File: src/rtl/mem_wb_skid_reg.sv
`default_nettype none
// +----------------------------------------------------------------------------+
// | mem_wb_skid_reg                                                              |
// | Two-entry MEM/WB skid register with misalign transform and thread flushes. |
// | Rev 1.0 - initial release                                                   |
// +----------------------------------------------------------------------------+
module mem_wb_skid_reg #(
  parameter int DATA_W         = 32,
  parameter int ADDR_W         = 5,
  parameter int TID_W          = 2,
  parameter int EXP_W          = 3,
  parameter int EXP_MISS_ALIGN = 1,
  parameter int THREADS        = 2**TID_W
) (
  input  logic                clk,
  input  logic                reset_,
  input  logic                ex_valid,
  output logic                ex_ready,
  input  logic [TID_W-1:0]    ex_tid,
  input  logic [ADDR_W-1:0]   ex_dst_addr,
  input  logic                ex_gpr_we_,
  input  logic [EXP_W-1:0]    ex_exp_code,
  input  logic [DATA_W-1:0]   out,
  input  logic                miss_align,
  input  logic                stall,
  input  logic                flush,
  input  logic [THREADS-1:0]  flush_tid,
  output logic                mem_valid,
  input  logic                wb_ready,
  output logic [TID_W-1:0]    mem_tid,
  output logic [ADDR_W-1:0]   mem_dst_addr,
  output logic                mem_gpr_we_,
  output logic [EXP_W-1:0]    mem_exp_code,
  output logic [DATA_W-1:0]   mem_out,
  output logic [1:0]          mem_occ
);

  typedef struct packed {
    logic [TID_W-1:0]  tid;
    logic [ADDR_W-1:0] dst;
    logic              we_;
    logic [EXP_W-1:0]  exp;
    logic [DATA_W-1:0] data;
  } entry_t;

  localparam entry_t c_ENTRY_RST = '{tid: '0, dst: '0, we_: 1'b1, exp: '0, data: '0};

  logic   r_m_valid, r_s_valid;
  entry_t r_m, r_s;
  entry_t w_in;
  logic   w_take, w_m_live, w_s_live, w_s_kill, w_m_free;

  // Misaligned accesses are turned into a non-writing exception bubble.
  always_comb begin
    w_in      = '{tid: ex_tid, dst: ex_dst_addr, we_: ex_gpr_we_, exp: ex_exp_code, data: out};
    if (miss_align) begin
      w_in.dst  = '0;
      w_in.we_  = 1'b1;
      w_in.data = '0;
      w_in.exp  = (ex_exp_code != '0) ? ex_exp_code : EXP_W'(EXP_MISS_ALIGN);
    end
  end

  assign ex_ready = ~r_s_valid;
  assign w_take   = ex_valid & ex_ready & ~flush_tid[ex_tid];
  assign w_m_live = r_m_valid & ~flush_tid[r_m.tid];
  assign w_s_kill = r_s_valid &  flush_tid[r_s.tid];
  assign w_s_live = r_s_valid & ~flush_tid[r_s.tid];
  // A killed M counts as empty so a surviving S can advance even under stall.
  assign w_m_free = ~w_m_live | (wb_ready & ~stall);

  always_ff @(posedge clk or negedge reset_) begin
    if (!reset_) begin
      r_m_valid <= 1'b0;
      r_s_valid <= 1'b0;
      r_m       <= c_ENTRY_RST;
      r_s       <= c_ENTRY_RST;
    end else if (flush) begin
      r_m_valid <= 1'b0;
      r_s_valid <= 1'b0;
      r_m       <= c_ENTRY_RST;
      r_s       <= c_ENTRY_RST;
    end else if (w_m_free) begin
      if (w_s_live) begin
        r_m       <= r_s;
        r_m_valid <= 1'b1;
      end else if (w_take) begin
        r_m       <= w_in;
        r_m_valid <= 1'b1;
      end else begin
        r_m_valid <= 1'b0;
      end
      r_s_valid <= 1'b0;
    end else begin
      if (w_take) begin
        r_s       <= w_in;
        r_s_valid <= 1'b1;
      end else if (w_s_kill) begin
        r_s_valid <= 1'b0;
      end
    end
  end

  assign mem_valid    = r_m_valid;
  assign mem_tid      = r_m.tid;
  assign mem_dst_addr = r_m.dst;
  assign mem_gpr_we_  = r_m.we_;
  assign mem_exp_code = r_m.exp;
  assign mem_out      = r_m.data;
  assign mem_occ      = {1'b0, r_m_valid} + {1'b0, r_s_valid};

endmodule
`default_nettype wire
File: config.mk
export PLATFORM = asap7
export DESIGN_NAME = mem_wb_skid_reg
export DESIGN_NICKNAME = d
export VERILOG_FILES = /design/src/rtl/mem_wb_skid_reg.sv
export SDC_FILE = /design/constraint.sdc
export NUM_CORES = 1
export LEC_CHECK = 0
export BUFFER_PORTS_ARGS = -buffer_cell BUFx2_ASAP7_75t_R
export CAP_MARGIN = 20
export CELL_PAD_IN_SITES_DETAIL_PLACEMENT = 2
export CELL_PAD_IN_SITES_GLOBAL_PLACEMENT = 2
export CORE_MARGIN = 1
export CORE_UTILIZATION = 40
export CORNER = TC
export DETAILED_ROUTE_END_ITERATION = 10
export PLACE_DENSITY = 0.9
export SLEW_MARGIN = 20
export SYNTH_ARGS = -nofsm -noshare
export SYNTH_HDL_FRONTEND = slang
export SYNTH_SLANG_ARGS = --single-unit
File: constraint.sdc
# times in ps, capacitances in fF
create_clock -name clk -period 430 [get_ports clk]
set_input_delay 43 -clock clk [delete_from_list [all_inputs] [get_ports clk]]
set_output_delay 43 -clock clk [all_outputs]
set_load 10 [all_outputs]
=== Word-level counts from Yosys, hierarchy flattened ===
Index checks and enable logic that the tools add are counted.

* Magnitude comparators: 3
* Muxes and demuxes: 22
* Equality and inequality tests: 1
* Bitwise logic cells: 13
* Reduce and logical (&&, ||, !) cells: 7
* Add/sub/neg operators: 1

{| class="wikitable"
|+ Operator list
! cell !! count
|-
| 43-bit two-way mux || 6
|-
| 41-bit two-way mux || 1
|-
| 1-bit two-way mux || 11
|-
| 2-bit by 3-bit less-than comparator with 1-bit output (second input constant) || 3
|-
| 1-bit AND || 6
|-
| 1-bit binary-select mux with 2-bit select || 3
|-
| 1-bit NOT || 6
|-
| 3-bit nonzero test || 2
|-
| 2-bit AND reduction || 2
|-
| 2-bit nonzero test || 2
|-
| 4-bit nonzero test || 1
|-
| 3-bit two-way mux || 1
|-
| 1-bit by 1-bit adder with 2-bit output || 1
|-
| 2-bit != test (second input constant) || 1
|-
| 1-bit OR || 1
|}

* Logic and storage cells: 59
* Input port bits: 54
* Output and inout port bits: 47
* Register bits after elaboration: 88

=== Logic depth before layout (Yosys ltp) ===
Gate-level depths: netlist (run 1).

* Depth after elaboration: 8
* Gate-level depth with buffers: 7
* Gate-level depth less buffers: 5

=== Worst setup path before layout (run 1) ===
OpenSTA, ideal clock, no wires.

* Path kind: register -> register
* Start: register r_s_valid
* End: register r_m (netlist bit mem_tid[0])
* Path slack: 85.7 ps
* Buffers on the path: 2
* Required time: 402.8 ps
* Arrival time: 317.1 ps
* Period minus slack after synthesis: 344.3 ps
* Stages on the path, launching flop included: 8
* Library setup time: 27.2 ps
* Path through: DFFASRHQNx1 BUFx3 OR2x2 AO211x2 BUFx2 OA211x2 OA211x2 AOI211x1

* Word-level cells in the longest chain between the ends: 5
* Elaborated cells on any way between the ends: 9
* Those cells by class: mux: 3; bitwise: 4; reduce/logical: 2

{| class="wikitable"
|+ Ends and longest elaborated chain
! what !! RTL line !! source
|-
| start: declaration || 48 || <nowiki>logic r_m_valid, r_s_valid;</nowiki>
|-
| start signal: assignment || 75 || <nowiki>r_s_valid <= 1'b0;</nowiki>
|-
| start signal: assignment || 80 || <nowiki>r_s_valid <= 1'b0;</nowiki>
|-
| start signal: assignment || 93 || <nowiki>r_s_valid <= 1'b0;</nowiki>
|-
| 1-bit NOT || 64 || <nowiki>assign ex_ready = ~r_s_valid;</nowiki>
|-
| 1-bit AND (2 in a row) || 65 || <nowiki>assign w_take = ex_valid & ex_ready & ~flush_tid[ex_tid];</nowiki>
|-
| 3-bit nonzero test (no source line) || -- ||
|-
| 2-bit AND reduction (no source line) || -- ||
|-
| end signal: assignment || 76 || <nowiki>r_m <= c_ENTRY_RST;</nowiki>
|-
| end signal: assignment || 81 || <nowiki>r_m <= c_ENTRY_RST;</nowiki>
|-
| end signal: assignment || 85 || <nowiki>r_m <= r_s;</nowiki>
|-
| end: declaration || 49 || <nowiki>entry_t r_m, r_s;</nowiki>
|}

Parallel ways exist; a longest one is shown, timed or not. The select of a mux whose other input is x is not followed.
A chain may end at the register's enable or synchronous reset.

=== Worst setup path after layout (run 1) ===
* Start: register r_s_valid
* End: register r_m (netlist bit mem_out[24])

The elaborated chain is that of the path after synthesis.

==> results of run 1 <==
==> cells in the mapped netlist <==
| cell type | count | share of area, % |
|---|---|---|
| AOI21x1 | 2 | 0.31 |
| OA211x2 | 49 | 7.5 |
| AO32x1 | 37 | 5.7 |
| OA21x2 | 4 | 0.54 |
| AO211x2 | 1 | 0.31 |
| AO22x1 | 5 | 0.86 |
| TIEHIx1 | 1 | 0.057 |
| INVx1 | 94 | 5.4 |
| AO21x1 | 47 | 5.4 |
| NOR2x1 | 45 | 5.2 |
| AOI22x1 | 1 | 0.19 |
| AND2x2 | 83 | 9.5 |
| OR2x2 | 2 | 0.23 |
| AND3x1 | 3 | 0.34 |
| AOI211x1 | 2 | 0.46 |
| NAND2x1 | 4 | 0.46 |
| DFFASRHQNx1 | 88 | 44 |
| BUFx3 | 5 | 0.57 |
| XOR2x2 | 1 | 0.21 |
| BUFx2 | 48 | 4.6 |
| AO221x1 | 41 | 7.8 |
| AOI221x1 | 1 | 0.27 |
| OAI21x1 | 2 | 0.31 |
==> worst reg2reg max path, stage by stage (launching register included) <==
cell and delay [ps]:
DFFASRHQNx1 90, OR2x2 38, AO211x2 50, OAI21x1 20, OA211x2 91, AO221x1 66
==> flip-flops by register name, indices dropped and copies added (netlist names) <==
| register | cells |
|---|---|
| mem_gpr_we_ | 1 |
| mem_dst_addr | 5 |
| r_s_valid | 1 |
| r_s | 43 |
| mem_valid | 1 |
| mem_out | 32 |
| mem_exp_code | 3 |
| mem_tid | 2 |
==> timing repair <==
item / in CTS / in global routing
hold endpoints to repair: 28 / 11
gates resized for setup: 0 / 0
hold buffers: 28 / 11
setup buffers: 0 / 0
==> worst paths after layout <==
| path | depth (start not counted) | end | slack [ps] | from |
|---|---|---|---|---|
| min reg2reg | 1 | r_s[35]$_DFFE_PN1P_ | 58 | r_s[35]$_DFFE_PN1P_ |
| max reg2reg | 5 | mem_out[24]$_DFFE_PN0P_ | 56 | r_s_valid$_DFFE_PN0P_ |
| max in group asynchronous | 2 | mem_out[31]$_DFFE_PN0P_ | 312 | reset_ |
| max | 5 | mem_out[24]$_DFFE_PN0P_ | 56 | r_s_valid$_DFFE_PN0P_ |
| min | 1 | r_s[3]$_DFFE_PN0P_ | -2 | reset_ |
| min in group clk | 2 | r_s[34]$_DFFE_PN0P_ | 4 | ex_exp_code[2] |
==> stage by stage <==
stage,hold slack [ps],utilization [%]
after floorplan,16.3,-
after global placement,56.9,47.0
after detailed placement,59.0,47.0
after CTS,0.000951,49.1
after global routing,-4.65,49.5
final,-2.08,49.5
==> cell families after synthesis <==
| logic type | after synthesis |
|---|---|
| other | 1 |
| XOR/XNOR | 1 |
| AND/OR/NAND/NOR | 137 |
| flip-flops | 88 |
| AO/OA/AOI/OAI | 192 |
| buffers and inverters | 147 |
==> power by group <==
group / switching [mW] / internal, mW / leakage (nW)
Sequential: 0.00537 / 0.146 / 12.7
Clock: 0.0803 / 0.0727 / 2.23
Combinational: 0.0716 / 0.0423 / 50.6
==> layer usage <==
metal / share of wire, % / global-route usage (%)
M7: 0 / 0
M4: 8.0 / 2.24
M6: 0 / 0
M3: 53 / 22.3
M5: 3.3 / 3.06
M2: 36 / 21.4
==> cell type report <==
class / instances / area share, %
Clock buffer: 15 / 1.87
Clock inverter: 1 / 0.0951
Inverter: 94 / 4.49
Multi-Input combinational cell: 330 / 37.8
Sequential cell: 88 / 36.3
Tap cell: 100 / 3.17
Tie cell: 88 / 4.18
Timing Repair Buffer: 149 / 12.2
==> impl_metrics.tcl, run 1 <==
set metrics [dict create \
    arrival_ps 419 \
    stdcell_count 865 \
    clock_sinks 88 \
    cts-root-buf "BUFx4" \
    fin_ws_ps 56.3 \
    slew_headroom_pct 37.4 \
    p_leak_nw 65.5 \
    core_area_um2 186 \
    placed_area_um2 87.3 \
    rsz0062_at_grt "false" \
    worst_pin_slew_ps 200 \
    dpl.cell_count 810 \
    path_delay_family "compound AO/OA/AOI/OAI gates" \
    cap_viol_max_count 0 \
    pre_cts_ws_ps 59.7 \
    fin_skew_ps 4.30 \
    die_y_um 15.8 \
    drt_wl_total_mm 2.05 \
    layout_commonest_cell "BUFx2" \
    nets 814 \
    whs_ps -2.08 \
    gp_congestion 0.539 \
    cts_tree "done" \
    post-route-min-period_ps 374 \
    min_path_type "in -> async" \
    drive_gt1_share_pct 40.0 \
    synthAdderAreaFrac_pct 0 \
    cp_slowest_cell "OA211x2" \
    syn_inst 566 \
    ant_nets 0 \
    area_delta_synth_final_pct 20.7 \
    ys_seq_area_share_pct 43.8 \
    cts.clk_slew.worst_paths_ps 27 \
    vdd_drop_max_uv 1570 \
    worstPathRequired_ps 476 \
    ys_seq_elements 88 \
    endpoint_kind "flop" \
    synth_simple_gate_area_share_pct 15.7 \
    ys.warnings.count 1 \
    period_share_pct 86.9 \
    rows 50 \
    p_total_uw 419 \
    insertion_delay_ps 65 \
    status "finished, violations left" \
    place_hpwl_mm 1.35 \
    failed_checks "hold timing" \
    insertedDiodeCount 0 \
    track_usage_pct 10.1 \
    crit_fanout 42 \
    fp.dieW_um 15.8 \
    setup_viol 0 \
    m2_length_um 730 \
    initial_utilization_pct 41.0 \
    final_cell_mix "BUFx2 (141), INVx1 (93), DFFASRHQNx1 (88), TIEHIx1 (88), AND2x2 (83)" \
    vias 6231 \
    vias_per_cell 7.20 \
    avgSynthCellArea_um2 0.135 \
    grt_pass1_vias 6281 \
    cp_cell_sequence "OR2x2, AO211x2, OAI21x1, OA211x2, AO221x1" \
    powerDensity_nw_per_um2 4550 \
    grt_first_pass_wirelength_mm 3.21 \
    overflow 0 \
    drt_iter0_drc 134 \
    n_fill_cell 1299 \
    setup_tns_ps 0 \
    critPathBufInv 0 \
    synth_comb_area_leader "compound AO/OA/AOI/OAI gates" \
    clockBufferDepth 2 \
    max_stage_delay_ps 91 \
    start_kind "flop" \
    grt_max_degree 59 \
    seqCellArea_um2 33.4 \
    cts_buffers 9 \
    drc 0 \
    synth_compound_area_share_pct 29.6 \
    synth_xor_area_share_pct 0.211 \
    fmaxAchievable_ghz 2.68 \
    dr.pass1.iters 3 \
    numPortBuffers 100 \
    postLayoutCellArea_um2 92.0 \
    h-tree-depth 3 \
    dieArea_um2 250 \
    avgRoutedWirePerCell_um 2.37 \
    critical_path_class "reg -> reg" \
    hold_viol_final 1 \
    synth_area_um2 76.2 \
    synth_cell_types 23 \
    slew_violations 0 \
    m4WireLength_um 164 \
    multiInputGateArea_um2 34.7 \
    ioPinCount 101 \
    m3_length_mm 1.09 \
]
Note: power is estimated with default switching activity, not from simulation.
==> run 2: changes to the inputs <==
--- a/config.mk
+++ b/config.mk
@@ -13,6 +13,7 @@
 export CORE_UTILIZATION = 40
 export CORNER = TC
 export DETAILED_ROUTE_END_ITERATION = 10
+export HOLD_SLACK_MARGIN = 12.0
 export PLACE_DENSITY = 0.9
 export SLEW_MARGIN = 20
 export SYNTH_ARGS = -nofsm -noshare
==> run 2 against run 1 <==
The run now ends clean; core utilization rose by 0.20 points; routed wire length did not move; critical endpoint unchanged; worst hold slack improved by 18 ps; critical path type unchanged; largest power group unchanged; clock skew rose by 0.29 ps.
==> impl_metrics.tcl, run 2 (synthesized netlist as in run 1, its figures left out) <==
set metrics [dict create \
    multiInputGateArea_um2 34.7 \
    dieArea_um2 250 \
    n_fill_cell 1303 \
    grt_first_pass_wirelength_mm 3.24 \
    rows 50 \
    fp.dieW_um 15.8 \
    max_stage_delay_ps 91 \
    drive_gt1_share_pct 40.4 \
    place_hpwl_mm 1.35 \
    critical_path_class "reg -> reg" \
    cp_cell_sequence "OR2x2, AO211x2, OAI21x1, OA211x2, AO221x1" \
    nets 819 \
    vias 6267 \
    setup_viol 0 \
    min_path_type "in -> reg" \
    cp_slowest_cell "OA211x2" \
    p_leak_nw 65.9 \
    h-tree-depth 3 \
    avgRoutedWirePerCell_um 2.36 \
    pwr-share-seq_pct 36.1 \
    gp_congestion 0.539 \
    insertion_delay_ps 65 \
    core_area_um2 186 \
    finish.utilization_pct 49.7 \
    fin_skew_ps 4.59 \
    die_y_um 15.8 \
    swShare_pct 37.7 \
    vdd_drop_max_uv 1600 \
    ant_nets 0 \
    seqCellArea_um2 33.4 \
    slew_headroom_pct 36.9 \
    internal-power_uw 262 \
    grt_max_degree 59 \
    drt_iter0_drc 94 \
    slew_violations 0 \
    overflow 0 \
    period_share_pct 87.1 \
    start_kind "flop" \
    fmaxAchievable_ghz 2.67 \
    powerDensity_nw_per_um2 4550 \
    status "complete, no violations" \
    endpoint_kind "flop" \
    post-route-min-period_ps 374 \
    crit_fanout 42 \
    cts_buffers 9 \
    layout_commonest_cell "BUFx2" \
    ioPinCount 101 \
    insertedDiodeCount 0 \
    area_delta_synth_final_pct 21.2 \
    vias_per_cell 7.20 \
    worstPathRequired_ps 476 \
    hold_viol_final 0 \
    clock_sinks 88 \
    grt_pass1_vias 6375 \
    drc 0 \
    track_usage_pct 10.2 \
    clockBufferDepth 2 \
    final_cell_mix "BUFx2 (146), INVx1 (93), DFFASRHQNx1 (88), TIEHIx1 (88), AND2x2 (83)" \
    rsz0062_at_grt "false" \
    setup_tns_ps 0 \
    p_clk_share_pct 36.6 \
    dr.pass1.iters 4 \
    power_frac_comb_pct 27.3 \
    cts_tree "done" \
    regMostFlops "r_s" \
    p_total_uw 420 \
    initial_utilization_pct 41.0 \
    cap_viol_max_count 0 \
    arrival_ps 421 \
    cts.clk_slew.worst_paths_ps 28 \
    numPortBuffers 100 \
    worst_pin_slew_ps 202 \
    drt_wl_total_mm 2.05 \
    largest_reg_flops 43 \
    switchingPower_uw 158 \
    cts-root-buf "BUFx4" \
]
[run 2: cell count changes in the layout (fill, tap and decap cells not counted)]
cell and change:
BUFx2 +5
[run 2: path summary, 6_finish.rpt]
path,start,to,slack [ps],depth (start not counted)
max,r_s_valid$_DFFE_PN0P_,mem_out[24]$_DFFE_PN0P_,56,5
min,out[29],r_s[29]$_DFFE_PN0P_,16,3
max reg2reg,r_s_valid$_DFFE_PN0P_,mem_out[24]$_DFFE_PN0P_,56,5
min reg2reg,r_s[35]$_DFFE_PN1P_,r_s[35]$_DFFE_PN1P_,58,1
max in group asynchronous,reset_,mem_out[31]$_DFFE_PN0P_,293,3
min in group asynchronous,reset_,r_s[3]$_DFFE_PN0P_,16,2
[run 2: worst max-delay path: cells and delay by family (launching register included)]
| family | cells | cell delay [ps] |
|---|---|---|
| flops | 1 | 91 |
| compound gates | 4 | 219 |
| simple gates | 1 | 37 |
[run 2: per-layer routing]
layer / wire length [um] / vias up / share of wire, % / track usage [%]
M1: - / 2274 / - / -
M2: 748 / 3550 / 36 / 21.8
M3: 1070 / 367 / 52 / 22.4
M4: 163 / 76 / 7.9 / 2.24
M5: 68 / 0 / 3.3 / 2.89
M6: 0 / 0 / 0 / 0
M7: 0 / - / 0 / 0
[run 2: what timing repair did]
action / 4_1_cts / 5_1_grt
setup buffers: 0 / 0
gates resized for setup: 0 / 0
hold endpoints to repair: 70 / 0
hold buffers: 44 / 0
[run 2: layout make-up]
type / count / area share (%)
Clock inverter: 1 / 0.0947
Clock buffer: 15 / 1.86
Tap cell: 100 / 3.16
Multi-Input combinational cell: 330 / 37.6
Inverter: 94 / 4.47
Timing Repair Buffer: 154 / 12.5
Sequential cell: 88 / 36.1
Tie cell: 88 / 4.17
[run 2: power groups by stage]
stage          clock network, mW  logic [mW]  registers [mW]
2_1_floorplan                  0      0.0809           0.155
3_3_place_gp                   0       0.105           0.156
3_5_place_dp                   0       0.107           0.156
4_1_cts                    0.155       0.114           0.152
5_1_grt                    0.162       0.120           0.152
6_report                   0.154       0.115           0.152
[run 2: through the flow]
step           setup WS, ps  area (um^2)  hold slack, ps  instances
5_1_grt                45.3         92.3            12.2        870
3_5_place_dp           59.7         87.3            59.0        810
2_1_floorplan          85.7         80.0            16.3        653
3_3_place_gp           71.1         87.3            56.9        810
4_1_cts                59.8         92.3            13.4        870
6_report               55.6         92.3            15.7        870
==> run 3: changes to the inputs <==
--- a/config.mk
+++ b/config.mk
@@ -5,14 +5,14 @@
 export SDC_FILE = /design/constraint.sdc
 export NUM_CORES = 1
 export LEC_CHECK = 0
-export BUFFER_PORTS_ARGS = -buffer_cell BUFx2_ASAP7_75t_R
 export CAP_MARGIN = 20
 export CELL_PAD_IN_SITES_DETAIL_PLACEMENT = 2
 export CELL_PAD_IN_SITES_GLOBAL_PLACEMENT = 2
-export CORE_MARGIN = 1
-export CORE_UTILIZATION = 40
+export CORE_MARGIN = 1.5
+export CORE_UTILIZATION = 45
 export CORNER = TC
 export DETAILED_ROUTE_END_ITERATION = 10
+export DONT_BUFFER_PORTS = 1
 export HOLD_SLACK_MARGIN = 12.0
 export PLACE_DENSITY = 0.9
 export SLEW_MARGIN = 20
==> run 3 against run 2 <==
First-iteration DRC count grew 120%; via count increased by 0.53%; power is 5.8% lower; clock skew is 0.14 ps lower; routed wire length grew 9.1%; largest cell class unchanged.
==> impl_metrics.tcl, run 3 (synthesized netlist as in run 1, its figures left out) <==
set metrics [dict create \
    nets 782 \
    core_area_um2 164 \
    insertion_delay_ps 65 \
    setup_viol 0 \
    r2r_end "mem_out[20]$_DFFE_PN0P_" \
    stdcell_count 825 \
    m3_length_mm 1.12 \
    vias 6300 \
    cp_cell_sequence "OR2x2, AO211x2, OAI21x1, OA211x2, AO221x1" \
    drt_iter0_drc 205 \
    vdd_drop_max_uv 1760 \
    period_share_pct 83.5 \
    avgRoutedWirePerCell_um 2.71 \
    p_leak_nw 63.6 \
    powerDensity_nw_per_um2 4430 \
    r2r_cells 5 \
    cts.clk_slew.worst_paths_ps 25 \
    overflow 0 \
    insertedDiodeCount 0 \
    endpoint_kind "flop" \
    vias_per_cell 7.64 \
    fmaxAchievable_ghz 2.78 \
    placed_area_um2 79.9 \
    seqCellArea_um2 33.4 \
    cap_viol_max_count 0 \
    start_kind "flop" \
    largest_reg_flops 43 \
    m4WireLength_um 268 \
    place_hpwl_mm 1.26 \
    rsz0062_at_grt "false" \
    r2r-start "r_s_valid$_DFFE_PN0P_" \
    grt_first_pass_wirelength_mm 3.41 \
    arrival_ps 406 \
    cts_tree "done" \
    regMostFlops "r_s" \
    r2r_slack_ps 71 \
    hold_viol_final 0 \
    layout_commonest_cell "BUFx2" \
    initial_utilization_pct 46.3 \
    setup_tns_ps 0 \
    clock_sinks 88 \
    numPortBuffers 0 \
    h-tree-depth 3 \
    min_path_type "in -> async" \
    post-cts-setup-buffers 0 \
    clockBufferDepth 2 \
    worst_pin_slew_ps 155 \
    finish.utilization_pct 54.3 \
    whs_ps 12.8 \
    cts_buffers 9 \
    cp_slowest_cell "OA211x2" \
    fp.dieW_um 16.0 \
    critical_path_class "reg -> reg" \
    crit_fanout 42 \
    drive_gt1_share_pct 37.2 \
    grt_max_degree 65 \
    ioPinCount 101 \
    multiInputGateArea_um2 34.7 \
    n_fill_cell 1135 \
    gp_congestion 0.526 \
    final_cell_mix "BUFx2 (106), INVx1 (93), DFFASRHQNx1 (88), TIEHIx1 (88), AND2x2 (83)" \
    area_delta_synth_final_pct 17.2 \
    fin_skew_ps 4.45 \
    slew_headroom_pct 51.5 \
    ant_nets 0 \
    grt_pass1_vias 6066 \
    drt_wl_total_mm 2.24 \
    worstPathRequired_ps 477 \
    dr.pass1.iters 4 \
    track_usage_pct 10.3 \
    postLayoutCellArea_um2 89.3 \
    cts-root-buf "BUFx4" \
    rows 47 \
    drc 0 \
    m2_length_um 757 \
    slew_violations 0 \
    status "complete, no violations" \
    path_delay_family "compound AO/OA/AOI/OAI gates" \
    dieArea_um2 256 \
    dpl.cell_count 706 \
    critPathBufInv 0 \
    post-route-min-period_ps 359 \
    die_y_um 16.0 \
    max_stage_delay_ps 87 \
    holdBufCountCts 94 \
]
==> run 3: cell count changes in the layout (fill, tap and decap cells not counted) <==
cell and delta:
BUFx6f -2, BUFx10 -1, BUFx8 +2, INVx4 -1
BUFx3 +3, BUFx2 -40
==> run 3: layout make-up <==
type / instances / area share, %
clock buffer: 14 / 1.70
timing repair buffer: 117 / 10.0
multi-input combinational: 330 / 38.9
sequential: 88 / 37.4
inverter: 94 / 4.62
tap: 94 / 3.07
tie: 88 / 4.31
==> run 3: worst max path at each step <==
stage                                      from                          end  slack, ps  cells after the start
after floorplan           r_s_valid$_DFFE_PN0P_       mem_tid[0]$_DFFE_PN0P_         86                      7
after global placement    r_s_valid$_DFFE_PN0P_      mem_out[20]$_DFFE_PN0P_         92                      5
after detailed placement  r_s_valid$_DFFE_PN0P_  mem_exp_code[0]$_DFFE_PN0P_         82                      5
after CTS                 r_s_valid$_DFFE_PN0P_  mem_dst_addr[4]$_DFFE_PN0P_         82                      5
after global routing      r_s_valid$_DFFE_PN0P_      mem_out[20]$_DFFE_PN0P_         64                      5
final                     r_s_valid$_DFFE_PN0P_      mem_out[20]$_DFFE_PN0P_         71                      5
==> run 3: tightest hold or removal path, cell delays in order <==
cell,delay (ps)
BUFx2,13
BUFx2,16
BUFx8,30
==> run 3: power by group <==
part	internal, mW	switching (mW)	leakage [nW]
Sequential	0.146	0.00531	12.7
Combinational	0.0352	0.0674	49.1
Clock	0.0621	0.0792	1.82
==> run 3: through the flow <==
step,power (mW),setup slack [ps]
5_1_grt,0.407,63.8
6_report,0.395,70.8
4_1_cts,0.392,81.6
2_1_floorplan,0.236,85.7
3_5_place_dp,0.238,82.0
3_3_place_gp,0.236,92.2
==> run 3: routing by layer <==
layer / vias up / share of wire [%] / track usage [%]
M1: 2198 / - / -
M2: 3546 / 34 / 22.0
M3: 483 / 50 / 21.5
M4: 73 / 12 / 3.33
M5: 0 / 4.0 / 3.16
M6: 0 / 0 / 0
M7: - / 0 / 0
